This design was run with a modified .lib file in place of the original IHP SG13G2 PDK's. Gate delays, capacitances and power were changed (see the excerpt below), so these are not the results of the original IHP SG13G2. The PDK's .lef, .gds and wire RC files are unchanged.

$ cat src/rtl/game_pkg.sv
`default_nettype none
// ============================================================
// Package : game_pkg
// Brief   : Judge/result codes and round-sequencer state set.
// Rev     : 1.0
// ============================================================
package game_pkg;

   localparam logic [1:0] WL_NONE  = 2'b00;
   localparam logic [1:0] WL_MINE  = 2'b01;
   localparam logic [1:0] WL_ENEMY = 2'b10;
   localparam logic [1:0] WL_DRAW  = 2'b11;

   // Result codes share the judge encoding so a draw/win maps one-to-one.
   localparam logic [1:0] RES_NONE  = WL_NONE;
   localparam logic [1:0] RES_MINE  = WL_MINE;
   localparam logic [1:0] RES_ENEMY = WL_ENEMY;
   localparam logic [1:0] RES_DRAW  = WL_DRAW;

   typedef enum logic [2:0] {
      ST_IDLE   = 3'd0,
      ST_REQ    = 3'd1,
      ST_WAIT_Q = 3'd2,
      ST_ANSWER = 3'd3,
      ST_APPLY  = 3'd4,
      ST_CHECK  = 3'd5,
      ST_OVER   = 3'd6
   } state_t;

endpackage
`default_nettype wire

$ cat src/rtl/battle_round_ctrl_if.sv
`default_nettype none
// ============================================================
// Interface : battle_round_ctrl_if
// Brief     : Question/judge handshake and game status bundle.
// Rev       : 1.0
// ============================================================
interface battle_round_ctrl_if #(
   parameter int HP_W   = 4,
   parameter int TIME_W = 16
);
   logic              start;
   logic              q_req;
   logic              q_ack;
   logic [1:0]        wl_in;
   logic              ans_en;
   logic [TIME_W-1:0] time_left;
   logic [HP_W-1:0]   hp_mine;
   logic [HP_W-1:0]   hp_enemy;
   logic [3:0]        round;
   logic [1:0]        result;
   logic              busy;

   modport master (
      input  start, q_ack, wl_in,
      output q_req, ans_en, time_left, hp_mine, hp_enemy, round, result, busy
   );

   modport slave (
      output start, q_ack, wl_in,
      input  q_req, ans_en, time_left, hp_mine, hp_enemy, round, result, busy
   );
endinterface
`default_nettype wire

$ cat src/rtl/round_timer.sv
`default_nettype none
// ============================================================
// Module : round_timer
// Brief  : Loadable down-counter with zero flag for the answer window.
// Rev    : 1.0
// ============================================================
module round_timer #(
   parameter int TIME_W = 16
) (
   input  logic              clk,
   input  logic              rst_n,
   input  logic              load,
   input  logic [TIME_W-1:0] load_val,
   input  logic              dec,
   output logic [TIME_W-1:0] count,
   output logic              zero
);
   logic [TIME_W-1:0] r_count;

   always_ff @(posedge clk or negedge rst_n) begin
      if (!rst_n) begin
         r_count <= '0;
      end else if (load) begin
         r_count <= load_val;
      end else if (dec && (r_count != '0)) begin
         r_count <= r_count - TIME_W'(1);
      end
   end

   assign count = r_count;
   assign zero  = (r_count == '0);
endmodule
`default_nettype wire

$ cat src/rtl/battle_round_ctrl.sv
`default_nettype none
// ============================================================
// Module : battle_round_ctrl
// Brief  : Round sequencer: question request, timed answer, HP damage, result.
// Rev    : 1.0
// ============================================================
module battle_round_ctrl
   import game_pkg::*;
#(
   parameter int HP_INIT    = 5,
   parameter int HP_W       = 4,
   parameter int TIME_LIMIT = 1000,
   parameter int TIME_W     = 16,
   parameter int MAX_ROUND  = 15
) (
   input  logic               clk,
   input  logic               rst_n,
   battle_round_ctrl_if.master bus
);
   localparam logic [HP_W-1:0]   c_hp_init    = HP_W'(HP_INIT);
   localparam logic [TIME_W-1:0] c_time_limit = TIME_W'(TIME_LIMIT);
   localparam logic [3:0]        c_max_round  = 4'(MAX_ROUND);

   state_t            r_state, w_state_nx;
   logic [HP_W-1:0]   r_hp_mine, w_hp_mine_nx;
   logic [HP_W-1:0]   r_hp_enemy, w_hp_enemy_nx;
   logic [3:0]        r_round, w_round_nx;
   logic [1:0]        r_result, w_result_nx;
   logic [1:0]        r_wl_cap, w_wl_cap_nx;
   logic              w_tmr_load, w_tmr_dec, w_tmr_zero;
   logic [TIME_W-1:0] w_time_left;

   round_timer #(.TIME_W(TIME_W)) u_timer (
      .clk      (clk),
      .rst_n    (rst_n),
      .load     (w_tmr_load),
      .load_val (c_time_limit),
      .dec      (w_tmr_dec),
      .count    (w_time_left),
      .zero     (w_tmr_zero)
   );

   always_ff @(posedge clk or negedge rst_n) begin
      if (!rst_n) begin
         r_state    <= ST_IDLE;
         r_hp_mine  <= c_hp_init;
         r_hp_enemy <= c_hp_init;
         r_round    <= 4'd0;
         r_result   <= RES_NONE;
         r_wl_cap   <= WL_NONE;
      end else begin
         r_state    <= w_state_nx;
         r_hp_mine  <= w_hp_mine_nx;
         r_hp_enemy <= w_hp_enemy_nx;
         r_round    <= w_round_nx;
         r_result   <= w_result_nx;
         r_wl_cap   <= w_wl_cap_nx;
      end
   end

   always_comb begin
      w_state_nx    = r_state;
      w_hp_mine_nx  = r_hp_mine;
      w_hp_enemy_nx = r_hp_enemy;
      w_round_nx    = r_round;
      w_result_nx   = r_result;
      w_wl_cap_nx   = r_wl_cap;
      w_tmr_load    = 1'b0;
      w_tmr_dec     = 1'b0;
      case (r_state)
         ST_IDLE, ST_OVER: begin
            if (bus.start) begin
               w_state_nx    = ST_REQ;
               w_hp_mine_nx  = c_hp_init;
               w_hp_enemy_nx = c_hp_init;
               w_round_nx    = 4'd0;
               w_result_nx   = RES_NONE;
            end
         end
         ST_REQ: w_state_nx = ST_WAIT_Q;
         ST_WAIT_Q: begin
            if (bus.q_ack) begin
               w_state_nx = ST_ANSWER;
               w_tmr_load = 1'b1;
            end
         end
         ST_ANSWER: begin
            // A verdict on the last window cycle beats the timeout.
            if (bus.wl_in != WL_NONE) begin
               w_wl_cap_nx = bus.wl_in;
               w_state_nx  = ST_APPLY;
            end else if (w_tmr_zero) begin
               w_wl_cap_nx = WL_NONE;
               w_state_nx  = ST_APPLY;
            end else begin
               w_tmr_dec = 1'b1;
            end
         end
         ST_APPLY: begin
            // Bit 1 of the code hits own HP, bit 0 hits the enemy.
            if (r_wl_cap[1] && (r_hp_mine != '0))  w_hp_mine_nx  = r_hp_mine - HP_W'(1);
            if (r_wl_cap[0] && (r_hp_enemy != '0)) w_hp_enemy_nx = r_hp_enemy - HP_W'(1);
            if (r_round != 4'd15) w_round_nx = r_round + 4'd1;
            w_state_nx = ST_CHECK;
         end
         ST_CHECK: begin
            w_state_nx = ST_OVER;
            if ((r_hp_mine == '0) && (r_hp_enemy == '0))  w_result_nx = RES_DRAW;
            else if (r_hp_mine == '0)                     w_result_nx = RES_ENEMY;
            else if (r_hp_enemy == '0)                    w_result_nx = RES_MINE;
            else if (r_round == c_max_round) begin
               if (r_hp_mine > r_hp_enemy)      w_result_nx = RES_MINE;
               else if (r_hp_mine < r_hp_enemy) w_result_nx = RES_ENEMY;
               else                             w_result_nx = RES_DRAW;
            end else begin
               w_state_nx = ST_REQ;
            end
         end
         default: w_state_nx = ST_IDLE;
      endcase
   end

   assign bus.q_req     = (r_state == ST_REQ);
   assign bus.ans_en    = (r_state == ST_ANSWER);
   assign bus.busy      = (r_state != ST_IDLE) && (r_state != ST_OVER);
   assign bus.time_left = w_time_left;
   assign bus.hp_mine   = r_hp_mine;
   assign bus.hp_enemy  = r_hp_enemy;
   assign bus.round     = r_round;
   assign bus.result    = r_result;
endmodule
`default_nettype wire
$ cat src/flat_wrapper.sv
// flat-port wrapper written by rule: the top's interface ports become plain ports
module battle_round_ctrl_flat import game_pkg::*;
#(
   parameter int HP_INIT    = 5,
   parameter int HP_W       = 4,
   parameter int TIME_LIMIT = 1000,
   parameter int TIME_W     = 16,
   parameter int MAX_ROUND  = 15
)
  (clk, rst_n, bus_start, bus_q_ack, bus_wl_in, bus_q_req, bus_ans_en, bus_time_left, bus_hp_mine, bus_hp_enemy, bus_round, bus_result, bus_busy);
  battle_round_ctrl_if #(.HP_W(HP_W), .TIME_W(TIME_W)) bus_i ();
  input  logic clk;
  input  logic rst_n;
  input wire logic [$bits(bus_i.start)-1:0] bus_start;
  input wire logic [$bits(bus_i.q_ack)-1:0] bus_q_ack;
  input wire logic [$bits(bus_i.wl_in)-1:0] bus_wl_in;
  output wire logic [$bits(bus_i.q_req)-1:0] bus_q_req;
  output wire logic [$bits(bus_i.ans_en)-1:0] bus_ans_en;
  output wire logic [$bits(bus_i.time_left)-1:0] bus_time_left;
  output wire logic [$bits(bus_i.hp_mine)-1:0] bus_hp_mine;
  output wire logic [$bits(bus_i.hp_enemy)-1:0] bus_hp_enemy;
  output wire logic [$bits(bus_i.round)-1:0] bus_round;
  output wire logic [$bits(bus_i.result)-1:0] bus_result;
  output wire logic [$bits(bus_i.busy)-1:0] bus_busy;
  assign bus_i.start = bus_start;
  assign bus_i.q_ack = bus_q_ack;
  assign bus_i.wl_in = bus_wl_in;
  assign bus_q_req = bus_i.q_req;
  assign bus_ans_en = bus_i.ans_en;
  assign bus_time_left = bus_i.time_left;
  assign bus_hp_mine = bus_i.hp_mine;
  assign bus_hp_enemy = bus_i.hp_enemy;
  assign bus_round = bus_i.round;
  assign bus_result = bus_i.result;
  assign bus_busy = bus_i.busy;
  battle_round_ctrl #(.HP_INIT(HP_INIT), .HP_W(HP_W), .TIME_LIMIT(TIME_LIMIT), .TIME_W(TIME_W), .MAX_ROUND(MAX_ROUND)) u_core (.clk(clk), .rst_n(rst_n), .bus(bus_i));
endmodule
$ cat config.mk
export PLATFORM = ihp-sg13g2
export DESIGN_NAME = battle_round_ctrl_flat
export DESIGN_NICKNAME = d
export VERILOG_FILES = /design/src/rtl/game_pkg.sv /design/src/rtl/battle_round_ctrl_if.sv /design/src/rtl/round_timer.sv /design/src/rtl/battle_round_ctrl.sv /design/src/flat_wrapper.sv
export SDC_FILE = /design/constraint.sdc
export NUM_CORES = 1
export LEC_CHECK = 0
export BUFFER_PORTS_ARGS = -buffer_cell sg13g2_buf_2
export CAP_MARGIN = 10
export CORE_ASPECT_RATIO = 0.7
export CORE_UTILIZATION = 55
export CTS_CLUSTER_SIZE = 7
export DETAILED_ROUTE_END_ITERATION = 8
export LIB_FILES = /design/modified/sg13g2_stdcell_typ_1p20V_25C.lib
export PLACE_DENSITY = 0.8
export SLEW_MARGIN = 20
export SYNTH_ARGS = -nofsm -noshare
export SYNTH_HDL_FRONTEND = slang
export SYNTH_SLANG_ARGS = --single-unit
$ cat constraint.sdc
create_clock -name clk -period 0.88 [get_ports clk]
set_input_delay 0.132 -clock clk [delete_from_list [all_inputs] [get_ports clk]]
set_output_delay 0.132 -clock clk [all_outputs]
set_load 0.05 [all_outputs]
$ cat ihp-sg13g2_excerpts/config.mk
# Excerpt of ihp-sg13g2/config.mk
# The design's config.mk overrides what is set with ?=.
export DONT_USE_CELLS += \
sg13g2_lgcp_1 \
sg13g2_sighold \
sg13g2_slgcp_1 \
sg13g2_dfrbp_2
export CORE_MARGIN ?= 17.5
export PLACE_DENSITY ?= 0.65
export MIN_ROUTING_LAYER    ?= Metal2
export MAX_ROUTING_LAYER    ?= Metal5
$ cat ihp-sg13g2_excerpts/tech.lef
# Excerpt of ihp-sg13g2/lef/sg13g2_tech.lef
LAYER Metal2
  TYPE ROUTING ;
  DIRECTION VERTICAL ;
  PITCH 0.48 ;
  WIDTH 0.20 ;
END Metal2
LAYER Metal3
  TYPE ROUTING ;
  DIRECTION HORIZONTAL ;
  PITCH 0.42 ;
  WIDTH 0.20 ;
END Metal3
LAYER Metal4
  TYPE ROUTING ;
  DIRECTION VERTICAL ;
  PITCH 0.48 ;
  WIDTH 0.20 ;
END Metal4
LAYER Metal5
  TYPE ROUTING ;
  DIRECTION HORIZONTAL ;
  PITCH 0.42 ;
  WIDTH 0.20 ;
END Metal5
# Excerpt of ihp-sg13g2/lef/sg13g2_stdcell.lef
SITE CoreSite
  CLASS CORE ;
  SIZE 0.48 BY 3.78 ;
END CoreSite
$ cat ihp-sg13g2_excerpts/setRC.tcl
# Excerpt of ihp-sg13g2/setRC.tcl
# kohm/um and pF/um, for estimates until the routed wires are extracted.
set_layer_rc -layer Metal2 -resistance 2.53519E-03 -capacitance 1.69121E-04
set_layer_rc -layer Metal3 -resistance 1.54329E-03 -capacitance 1.82832E-04
set_layer_rc -layer Metal4 -resistance 6.31424E-04 -capacitance 1.66454E-04
set_layer_rc -layer Metal5 -resistance 6.84051E-04 -capacitance 8.57431E-05
set_wire_rc -signal -resistance 2.07259E-03 -capacitance 1.73072E-04
set_wire_rc -clock -resistance 2.48603E-03 -capacitance 1.44812E-04
$ cat ihp-sg13g2_excerpts/modified/cells.lib
/* modified .lib: these are not the original PDK's values */
/* Excerpt of the modified library that the flow read. Cells: for some kinds of gate, the type with
   the most total area after synthesis. Some cells of the worst setup path after synthesis are
   included. Some of that path's arcs have their delay table, with only the index points near the
   path's slews and loads. Of an arc's conditions, only those that set its delay on the path are
   kept. Further tables are examples, with their first few index points only. Other cells,
   attributes and tables are omitted. */
/* /design/modified/sg13g2_stdcell_typ_1p20V_25C.lib (modified) */
library (sg13g2_stdcell_typ_1p20V_25C) {
  delay_model : table_lookup;
  capacitive_load_unit (1,pf);
  leakage_power_unit : "1pW";
  time_unit : "1ns";
  voltage_unit : "1V";
  nom_voltage : 1.2;
  power_lut_template (POWER_7x7ds1) {
    variable_1 : input_transition_time;
    variable_2 : total_output_net_capacitance;
  }
  lu_table_template (TIMING_DELAY_7x7ds1) {
    variable_1 : input_net_transition;
    variable_2 : total_output_net_capacitance;
  }
  power_lut_template (passive_POWER_7x1ds1) {
    variable_1 : input_transition_time;
  }
  cell (sg13g2_a21oi_1) {
    area : 9.072;
    cell_leakage_power : 148.82;
    pin (Y) {
      direction : "output";
      function : "!((A1*A2)+B1)";
      timing () {
        related_pin : "A1";
        timing_sense : negative_unate;
        timing_type : combinational;
        cell_rise (TIMING_DELAY_7x7ds1) {
          index_1 ("0.0186, 0.0966");
          index_2 ("0.001, 0.0234");
          values ( \
            "0.0300225, 0.11437", \
            "0.0464946, 0.135144" \
          );
        }
      }
    }
    pin (A1) {
      direction : "input";
      capacitance : 0.00241114;
    }
    pin (A2) {
      direction : "input";
      capacitance : 0.00243959;
    }
    pin (B1) {
      direction : "input";
      capacitance : 0.00230263;
    }
  }
  cell (sg13g2_and2_1) {
    area : 9.072;
    cell_leakage_power : 260.083;
    pin (X) {
      direction : "output";
      function : "(A*B)";
      timing () {
        related_pin : "A";
        timing_sense : positive_unate;
        timing_type : combinational;
        cell_rise (TIMING_DELAY_7x7ds1) {
          index_1 ("0.0186, 0.0966");
          index_2 ("0.001, 0.0234, 0.039");
          values ( \
            "0.0483972, 0.0986099, 0.130513", \
            "0.0718957, 0.122819, 0.154667" \
          );
        }
      }
    }
    pin (A) {
      direction : "input";
      capacitance : 0.00188149;
    }
    pin (B) {
      direction : "input";
      capacitance : 0.00187673;
    }
  }
  cell (sg13g2_buf_1) {
    area : 7.2576;
    cell_leakage_power : 236.078;
    pin (X) {
      direction : "output";
      function : "A";
      timing () {
        related_pin : "A";
        timing_sense : positive_unate;
        timing_type : combinational;
        cell_rise (TIMING_DELAY_7x7ds1) {
          index_1 ("0.0186, 0.0966, 0.174");
          index_2 ("0.001, 0.0234, 0.039");
          values ( \
            "0.0278325, 0.0645764, 0.088979", \
            "0.0464656, 0.0835677, 0.10801", \
            "0.0581213, 0.0956362, 0.120032" \
          );
        }
      }
    }
    pin (A) {
      direction : "input";
      capacitance : 0.00167491;
    }
  }
  cell (sg13g2_dfrbpq_1) {
    area : 48.9888;
    cell_leakage_power : 1163.98;
    pin (Q) {
      direction : "output";
      function : "IQ";
      timing () {
        related_pin : "CLK";
        timing_sense : non_unate;
        timing_type : rising_edge;
        cell_fall (TIMING_DELAY_7x7ds1) {
          index_1 ("0.0186, 0.0966, 0.174");
          index_2 ("0.0648, 0.108");
          values ( \
            "0.165472, 0.218049", \
            "0.186286, 0.238779", \
            "0.200144, 0.252636" \
          );
        }
      }
    }
    pin (CLK) {
      direction : "input";
      capacitance : 0.00204956;
      internal_power () {
        rise_power (passive_POWER_7x1ds1) {
          index_1 ("0.0186, 0.0966");
          values ( \
            "0.0141399, 0.0136454" \
          );
        }
      }
    }
    pin (D) {
      direction : "input";
      capacitance : 0.00105052;
    }
    pin (RESET_B) {
      direction : "input";
      capacitance : 0.00376413;
    }
    ff (IQ,IQN) {
      clear : "RESET_B'";
      clocked_on : "CLK";
      next_state : "D";
    }
  }
  cell (sg13g2_inv_1) {
    area : 5.4432;
    cell_leakage_power : 110.256;
    pin (Y) {
      direction : "output";
      function : "!(A)";
      timing () {
        related_pin : "A";
        timing_sense : negative_unate;
        timing_type : combinational;
        cell_rise (TIMING_DELAY_7x7ds1) {
          index_1 ("0.0186, 0.0966");
          index_2 ("0.001, 0.0234");
          values ( \
            "0.0135727, 0.056032", \
            "0.02629, 0.0840701" \
          );
        }
      }
    }
    pin (A) {
      direction : "input";
      capacitance : 0.00212191;
    }
  }
  cell (sg13g2_mux2_2) {
    area : 19.9584;
    cell_leakage_power : 405.173;
    pin (X) {
      direction : "output";
      function : "(!S*A0)+(S*A1)";
      timing () {
        related_pin : "A0";
        timing_sense : positive_unate;
        timing_type : combinational;
        cell_rise (TIMING_DELAY_7x7ds1) {
          index_1 ("0.0186, 0.0966, 0.174");
          index_2 ("0.001, 0.0468, 0.078");
          values ( \
            "0.071109, 0.132532, 0.167459", \
            "0.100874, 0.162651, 0.197521", \
            "0.122498, 0.185572, 0.220431" \
          );
        }
      }
    }
    pin (A0) {
      direction : "input";
      capacitance : 0.00274436;
    }
    pin (A1) {
      direction : "input";
      capacitance : 0.00284652;
    }
    pin (S) {
      direction : "input";
      capacitance : 0.00499176;
    }
  }
  cell (sg13g2_nand3_1) {
    area : 9.072;
    cell_leakage_power : 173.498;
    pin (Y) {
      direction : "output";
      function : "!(A*B*C)";
      internal_power () {
        related_pin : "C";
        rise_power (POWER_7x7ds1) {
          index_1 ("0.0186, 0.0966");
          index_2 ("0.001, 0.0234, 0.039");
          values ( \
            "0.00316658, 0.00318263, 0.00312929", \
            "0.00288072, 0.00303897, 0.00303117" \
          );
        }
      }
    }
    pin (A) {
      direction : "input";
      capacitance : 0.00227502;
    }
    pin (B) {
      direction : "input";
      capacitance : 0.0023775;
    }
    pin (C) {
      direction : "input";
      capacitance : 0.00235354;
    }
  }
  cell (sg13g2_nand4_1) {
    area : 10.8864;
    pin (Y) {
      direction : "output";
      function : "!(A*B*C*D)";
      timing () {
        related_pin : "A";
        timing_sense : negative_unate;
        timing_type : combinational;
        cell_fall (TIMING_DELAY_7x7ds1) {
          index_1 ("0.0966, 0.174, 0.3294");
          index_2 ("0.001, 0.0234");
          values ( \
            "0.0491374, 0.159006", \
            "0.0600048, 0.17862", \
            "0.0755583, 0.214066" \
          );
        }
      }
    }
    pin (A) {
      direction : "input";
      capacitance : 0.00226811;
    }
    pin (B) {
      direction : "input";
      capacitance : 0.00237817;
    }
    pin (C) {
      direction : "input";
      capacitance : 0.00239297;
    }
    pin (D) {
      direction : "input";
      capacitance : 0.00236948;
    }
  }
  cell (sg13g2_nor2_1) {
    area : 7.2576;
    cell_leakage_power : 126.044;
    pin (Y) {
      direction : "output";
      function : "!(A+B)";
    }
    pin (A) {
      direction : "input";
      capacitance : 0.00218929;
    }
    pin (B) {
      direction : "input";
      capacitance : 0.00210172;
    }
  }
  cell (sg13g2_nor4_2) {
    area : 21.7728;
    pin (Y) {
      direction : "output";
      function : "!(A+B+C+D)";
      timing () {
        related_pin : "D";
        timing_sense : negative_unate;
        timing_type : combinational;
        cell_rise (TIMING_DELAY_7x7ds1) {
          index_1 ("0.0186, 0.0966, 0.174");
          index_2 ("0.001, 0.0468");
          values ( \
            "0.0323783, 0.176755", \
            "0.0449993, 0.190076", \
            "0.0542932, 0.204275" \
          );
        }
      }
    }
    pin (A) {
      direction : "input";
      capacitance : 0.00414639;
    }
    pin (B) {
      direction : "input";
      capacitance : 0.00411636;
    }
    pin (C) {
      direction : "input";
      capacitance : 0.00408388;
    }
    pin (D) {
      direction : "input";
      capacitance : 0.00398446;
    }
  }
  cell (sg13g2_o21ai_1) {
    area : 9.072;
    cell_leakage_power : 177.296;
    pin (Y) {
      direction : "output";
      function : "!((A1+A2)*B1)";
      timing () {
        related_pin : "B1";
        timing_sense : negative_unate;
        timing_type : combinational;
        when : "(!A1 * A2)";
        cell_fall (TIMING_DELAY_7x7ds1) {
          index_1 ("0.0186, 0.0966");
          index_2 ("0.001, 0.0234");
          values ( \
            "0.0290059, 0.11915", \
            "0.0487528, 0.15666" \
          );
        }
      }
      internal_power () {
        related_pin : "B1";
        rise_power (POWER_7x7ds1) {
          index_1 ("0.0186, 0.0966");
          index_2 ("0.001, 0.0234");
          values ( \
            "0.0017434, 0.00227209", \
            "0.00158552, 0.00202911" \
          );
        }
      }
    }
    pin (A1) {
      direction : "input";
      capacitance : 0.00337155;
    }
    pin (A2) {
      direction : "input";
      capacitance : 0.0033406;
    }
    pin (B1) {
      direction : "input";
      capacitance : 0.00320963;
    }
  }
  cell (sg13g2_or2_1) {
    area : 9.072;
    cell_leakage_power : 207.96;
    pin (X) {
      direction : "output";
      function : "(A+B)";
    }
    pin (A) {
      direction : "input";
      capacitance : 0.00232062;
    }
    pin (B) {
      direction : "input";
      capacitance : 0.00215929;
    }
  }
  cell (sg13g2_or4_1) {
    area : 14.5152;
    pin (X) {
      direction : "output";
      function : "(A+B+C+D)";
      timing () {
        related_pin : "A";
        timing_sense : positive_unate;
        timing_type : combinational;
        cell_fall (TIMING_DELAY_7x7ds1) {
          index_1 ("0.0966, 0.174");
          index_2 ("0.001, 0.0234");
          values ( \
            "0.157257, 0.221597", \
            "0.171235, 0.236039" \
          );
        }
      }
    }
    pin (A) {
      direction : "input";
      capacitance : 0.00243258;
    }
    pin (B) {
      direction : "input";
      capacitance : 0.00234732;
    }
    pin (C) {
      direction : "input";
      capacitance : 0.00231653;
    }
    pin (D) {
      direction : "input";
      capacitance : 0.00223935;
    }
  }
  cell (sg13g2_xnor2_1) {
    area : 14.5152;
    cell_leakage_power : 364.214;
    pin (Y) {
      direction : "output";
      function : "!(A^B)";
      timing () {
        related_pin : "A";
        timing_sense : non_unate;
        timing_type : combinational;
        cell_rise (TIMING_DELAY_7x7ds1) {
          index_1 ("0.0186, 0.0966");
          index_2 ("0.001, 0.0234");
          values ( \
            "0.0462367, 0.158453", \
            "0.0696471, 0.185796" \
          );
        }
      }
    }
    pin (A) {
      direction : "input";
      capacitance : 0.00387904;
    }
    pin (B) {
      direction : "input";
      capacitance : 0.00351093;
    }
  }
}
# results with the modified .lib
Word-level counts from Yosys, hierarchy flattened --
Index checks and enable logic that the tools add are counted.
Storage, ports and cells: word-level logic and storage cells 88, register bits 35, output and inout port bits 33, input port bits 6
Cells by class: reductions and logical operators 25, magnitude comparators 2, equality and inequality tests 16, mux-type cells 34, $add $sub $neg 4
Operator list (count):
- 16-bit 2-to-1 mux | 2
- 3-bit 2-to-1 mux | 8
- 4-bit one-hot mux with 2 select lines | 3
- 4-bit 2-to-1 mux | 5
- 3-bit one-hot mux with 6 select lines | 1
- 16-bit zero test | 1
- 2-bit 2-to-1 mux | 8
- 16-bit nonzero test | 1
- 16-bit by 1-bit subtractor with 16-bit output (second input constant) | 1
- 3-bit AND reduction | 5
- 2-bit nonzero test | 5
- 3-bit == test (second input constant) | 3
- 4-bit zero test | 2
- 4-bit nonzero test | 2
- 4-bit by 1-bit subtractor with 4-bit output (second input constant) | 2
- 3-bit by 2-bit == test with 1-bit output (second input constant) | 2
- 1-bit 2-to-1 mux | 6
- 2-bit by 1-bit inequality test with 1-bit output (second input constant) | 3
- 1-bit logical AND | 5
- 5-bit by 1-bit inequality test with 1-bit output (second input constant) | 1
- 4-bit by 1-bit adder with 4-bit output (second input constant) | 1
- 4-bit == test (second input constant) | 1
- 4-bit greater-than comparator | 1
- 4-bit less-than comparator | 1
- other kinds (10) | 11

Longest topological paths before layout --
depth after elaboration 8, gate-level depth with buffers 7

Modules after synthesis --
A second synthesis with hierarchy kept.
Unflattened totals: cells, all modules 259, area, all modules 3864.2 um2
Modules (own cells, without submodules):
- battle_round_ctrl | cells each 149, seq. area each 930.8 um2, area an instance 2157.1 um2, instances 1
- round_timer | cells each 110, seq. area each 783.8 um2, area an instance 1707.0 um2, instances 1

Worst setup path before layout --
OpenSTA, ideal clock, no wires.
kind register to register, from reg u_core.u_timer.r_count[0], in the netlist u_core.u_timer.count[0], to reg u_core.u_timer.r_count[10], in the netlist u_core.u_timer.count[10], cell stages (with the launch flop) 6, setup time 67 ps, path slack 123 ps, data arrival time 690 ps, path through dfrbpq_1 or4_1 nor4_2 nand4_1 o21ai_1 o21ai_1
On the way: cells in the longest elaborated chain, start to end 6
RTL lines:
- start: declaration | line round_timer.sv:18 | logic [TIME_W-1:0] r_count;
- start signal: assignment | line round_timer.sv:24 | r_count <= load_val;
- start signal: assignment | line round_timer.sv:26 | r_count <= r_count - TIME_W'(1);
- parallel branches: the longest is 6 deep, another holds 16-bit by 1-bit subtractor with 16-bit output
Parallel ways; which one is timed is not known. The select of a mux whose other input is x is not followed. A chain may end at the register's enable or synchronous reset.

Worst setup path in the final report --
from reg u_core.u_timer.r_count[0], in the netlist u_core.u_timer.count[0], to reg u_core.u_timer.r_count[1], in the netlist u_core.u_timer.count[1]
Same word-level chain as after synthesis.

The excerpt's cells in the synthesized netlist --
Cells by type:
- dfrbpq_1 | count 35, area of all instances 1714.6 um2
- o21ai_1 | count 30, area of all instances 272.2 um2
- nand3_1 | count 18, area of all instances 163.3 um2
- a21oi_1 | count 15, area of all instances 136.1 um2
- nor2_1 | count 18, area of all instances 130.6 um2
- nand4_1 | count 8, area of all instances 87.1 um2
- and2_1 | count 9, area of all instances 81.6 um2
- inv_1 | count 14, area of all instances 76.2 um2
- nor4_2 | count 2, area of all instances 43.5 um2
- xnor2_1 | count 3, area of all instances 43.5 um2
- buf_1 | count 4, area of all instances 29.0 um2
- mux2_2 | count 1, area of all instances 20.0 um2
- or2_1 | count 2, area of all instances 18.1 um2
- or4_1 | count 1, area of all instances 14.5 um2
- other types (18) | count 72, area of all instances 740.2 um2
- total | count 232, area of all instances 3570.6 um2

Slew, load and delay along the worst setup path after synthesis --
OpenSTA, ideal clock, no wires.
Start of the path: kind register to register, clock arrival at the launching flip-flop 0.0000 ns
Arc by arc:
- dfrbpq_1 | pins CLK->Q, transitions rise->fall, input slew 0.0000 ns, load capacitance 0.0656 pF, arc delay 0.1615 ns
- or4_1 | pins A->X, transitions fall->fall, input slew 0.1124 ns, load capacitance 0.0071 pF, arc delay 0.1778 ns
- nor4_2 | pins D->Y, transitions fall->rise, input slew 0.0411 ns, load capacitance 0.0226 pF, arc delay 0.1042 ns
- nand4_1 | pins A->Y, transitions rise->fall, input slew 0.1290 ns, load capacitance 0.0108 pF, arc delay 0.1034 ns
- o21ai_1 | pins A2->Y, transitions fall->rise, input slew 0.0971 ns, load capacitance 0.0033 pF, arc delay 0.0996 ns
- o21ai_1 | pins B1->Y, transitions rise->fall, input slew 0.0762 ns, load capacitance 0.0011 pF, arc delay 0.0438 ns
End of the path: data arrival time 0.6904 ns, data required time 0.8134 ns, path slack 0.1231 ns

# results with the modified .lib
==> impl_metrics.ini <==
[cts]
cts_setup_buffers = 0
cts.htree.levels = 3
hold_buffers = 0
cts_tree = done
cts.sinks = 35
path_clk_slew_ps = 20
cts.path.max_buffers = 2
insertion_delay_ps = 110
numCtsBuffers = 9
cts-root-buf = buf_4
cts-resized-gates = 0

[pwr]
p_sw_mw = 1.82
seqPwrFrac_pct = 55.8
combPwrFrac_pct = 32.2
p_clk_share_pct = 11.9
leakage_nw = 326
ir_drop_mv = 9.75
p_per_area_nw_per_um2 = 1610
internal-power_mw = 4.82
p_sw_share_pct = 27.5

[critical_path]
reg2reg_slack_ps = 70
endpoint_kind = register
cpPeakStageDelay_ps = 170
reg2reg_from = u_core.u_timer.count[0]$_DFFE_PN0P_
crit_cells = 6
path_class = register to register
cp-start-kind = register
cpMostUsedCell = o21ai_1
path_delay_family = compound AO/OA/AOI/OAI gates
crit_path_end = u_core.u_timer.count[1]$_DFFE_PN0P_
cp_slowest_cell = o21ai_1
cp_num_buf_inv = 1
cp.required_ps = 920
path_cells = nor4_1 > nand4_1 > o21ai_1 > buf_1 > o21ai_1 > a21oi_1
critPathArrivalTime_ps = 860
startpoint = u_core.u_timer.count[0]$_DFFE_PN0P_
crit_fanout = 7
reg2reg_depth = 6
r2r-end = u_core.u_timer.count[1]$_DFFE_PN0P_

[yosys]
synth_area_um2 = 3570
yosys-top-cells-count = 35 x dfrbpq_1, 30 x o21ai_1, 22 x nand2_1, 18 x nand3_1, 18 x nor2_1
synth_ff_type = dfrbpq_1
synth-seq-area-share_pct = 48.0
synthXorXnorAreaFrac_pct = 2.03
ys_warn_count = 1
synth_compound_gate_area_share_pct = 16.2
yosysUniqueCellTypes = 32
synth_comb_area_leader = simple AND/OR/NAND/NOR gates
yosys.area.top_type_share_pct = 48.0
postSynthCellCount = 232
synth_area_per_cell_um2 = 15.4
synthMuxAreaShare_pct = 1.07
yosys.area.top_type = dfrbpq_1
synth-simple-area-share_pct = 28.0
synth_most_common_cell = dfrbpq_1
syn-num-nets = 238
synth_top_cells_by_area = dfrbpq_1 48%, o21ai_1 7.6%, nand3_1 4.6%, nand2_1 4.5%, a21oi_1 3.8%
ys_seq_elements = 35

[timing]
worst_pin_slew_ps = 163
fin_skew_ps = 4.30
setup_viol = 0
finalHoldViolCount = 0
max_slew_margin_pct = 93.5
final.setup.tns_ps = 0
finalMaxSlewViolations = 0
drv_fanout = 0
period_share_pct = 92.5
final.min_clock_period_ps = 814
layout_setup_ws_ps = 66.1
timing.fmax_ghz = 1.23
rsz0062_at_grt = false

[cells_and_area]
drive_gt1_share_pct = 17.3
area_growth_pct = 15.4
fillCellCount = 325
multi_input_area_um2 = 1690
insertedDiodeCount = 0
register_area_um2 = 1710
fin_nets = 298

[die]
die_area_um2 = 13400
die_h_um = 102
start_util_pct = 57.9
rows = 17
core_um2 = 6170
well_tap_count = 0
io_pins = 39
die_w_um = 131

[routing]
vias_per_cell = 6.24
ant_nets = 0
dr.pass1.iters = 4
routed_wl_um = 6950
vias = 1842
wire_per_inst_um = 23.6
drtIter0Drc = 91
drc = 0

[place]
portBuffers = 38
dp_hpwl_um = 5460
routabilityCongestion = 0.487
place_ws_ps = 85.4

[global_routing]
grt_start_max_net_pins = 9
grtUsageTotal_pct = 7.49
gr-total-overflow = 0
grt_pass1_vias = 1880
grt_pass1_wl_um = 11300
antenna_found_initial = 0

[flow_run]
max-cap-violations = 0

[run_status]
status = completed

[worst_hold_path]
hp-class = input port to asynchronous set/reset pin
cells in the final DEF, fill, tap and decap left out, drive strengths merged, types with 3 or more instances in the layout:
cell type  synthesis  layout
buf                8      66
xnor2              3       3
nor4               3       3
a21oi             15      15
or2                3       3
nor3               5       5
a22oi              3       3
nand3             18      18
nand2             22      22
nor2              18      18
inv               14      19
dfrbpq            35      35
nand2b             9       9
a21o               5       5
nand3b             3       3
nand4              8       8
o21ai             30      30
nor2b              7       7
a221oi             5       5
and2               9       9
worst reg2reg max path, delay by kind of cell, from the launching register on:
kind                   cells  stage delay, ps
buffers and inverters      1              90
AOI/OAI and AO/OA          3             280
and+or+nand+nor            2             260
DFF                        1             120
per-layer routing:
metal	GRT usage, %	vias up	wire, um
Metal1	-	970	-
Metal2	17.9	834	3380
Metal3	12.7	35	3400
Metal4	0	3	161
Metal5	0	-	7
sequential cells by signal, indices dropped and copies added (netlist names):
signal	flops
u_core.r_state	3
u_core.bus.hp_enemy	4
u_core.u_timer.count	16
u_core.bus.hp_mine	4
u_core.r_wl_cap	2
u_core.bus.round	4
u_core.bus.result	2
metrics by stage:
stage	cells	util, %	power, mW	hold WS [ps]	instance area, um^2
6_report	295	66.8	6.64	137	4120
5_1_grt	295	66.8	6.94	131	4120
4_1_cts	293	66.6	6.65	134	4110
3_5_place_dp	279	64.0	5.84	162	3950
3_3_place_gp	279	64.0	5.82	158	3950
2_1_floorplan	232	-	5.28	148	3570
how the worst min path moves through the flow:
stage / from / end / slack (ps) / cells past startpoint
final: rst_n / u_core.u_timer.count[7]$_DFFE_PN0P_ / 140 / 1
after CTS: rst_n / u_core.u_timer.count[7]$_DFFE_PN0P_ / 130 / 1
after global routing: rst_n / u_core.u_timer.count[7]$_DFFE_PN0P_ / 130 / 1
after detailed placement: u_core.bus.result[0]$_DFFE_PN0P_ / u_core.bus.result[0]$_DFFE_PN0P_ / 160 / 2
after floorplan: u_core.bus.hp_enemy[2]$_DFFE_PN1P_ / u_core.bus.hp_enemy[2]$_DFFE_PN1P_ / 150 / 2
after global placement: u_core.bus.result[0]$_DFFE_PN0P_ / u_core.bus.result[0]$_DFFE_PN0P_ / 160 / 2
cell type report:
| class | instances | area share [%] |
|---|---|---|
| clock buffer | 9 | 3.17 |
| timing repair buffer | 57 | 11.7 |
| inverter | 14 | 1.85 |
| multi-input combinational | 175 | 41.0 |
| sequential | 35 | 41.6 |
| clock inverter | 5 | 0.661 |
power groups by stage:
stage | clock network, mW | logic (mW) | registers [mW]
6_report | 0.792 | 2.14 | 3.71
5_1_grt | 0.878 | 2.31 | 3.75
4_1_cts | 0.803 | 2.15 | 3.70
3_5_place_dp | 0 | 2.12 | 3.72
3_3_place_gp | 0 | 2.11 | 3.71
2_1_floorplan | 0 | 1.30 | 3.98
cells by family (layout without fill, tap and decap cells):
logic type | Yosys count | after routing
xor+xnor | 5 | 5
simple gates | 110 | 110
flops | 35 | 35
mux | 2 | 2
buf+inv | 22 | 85
compound gates | 58 | 58
Note: power is estimated with default switching activity, not from simulation.
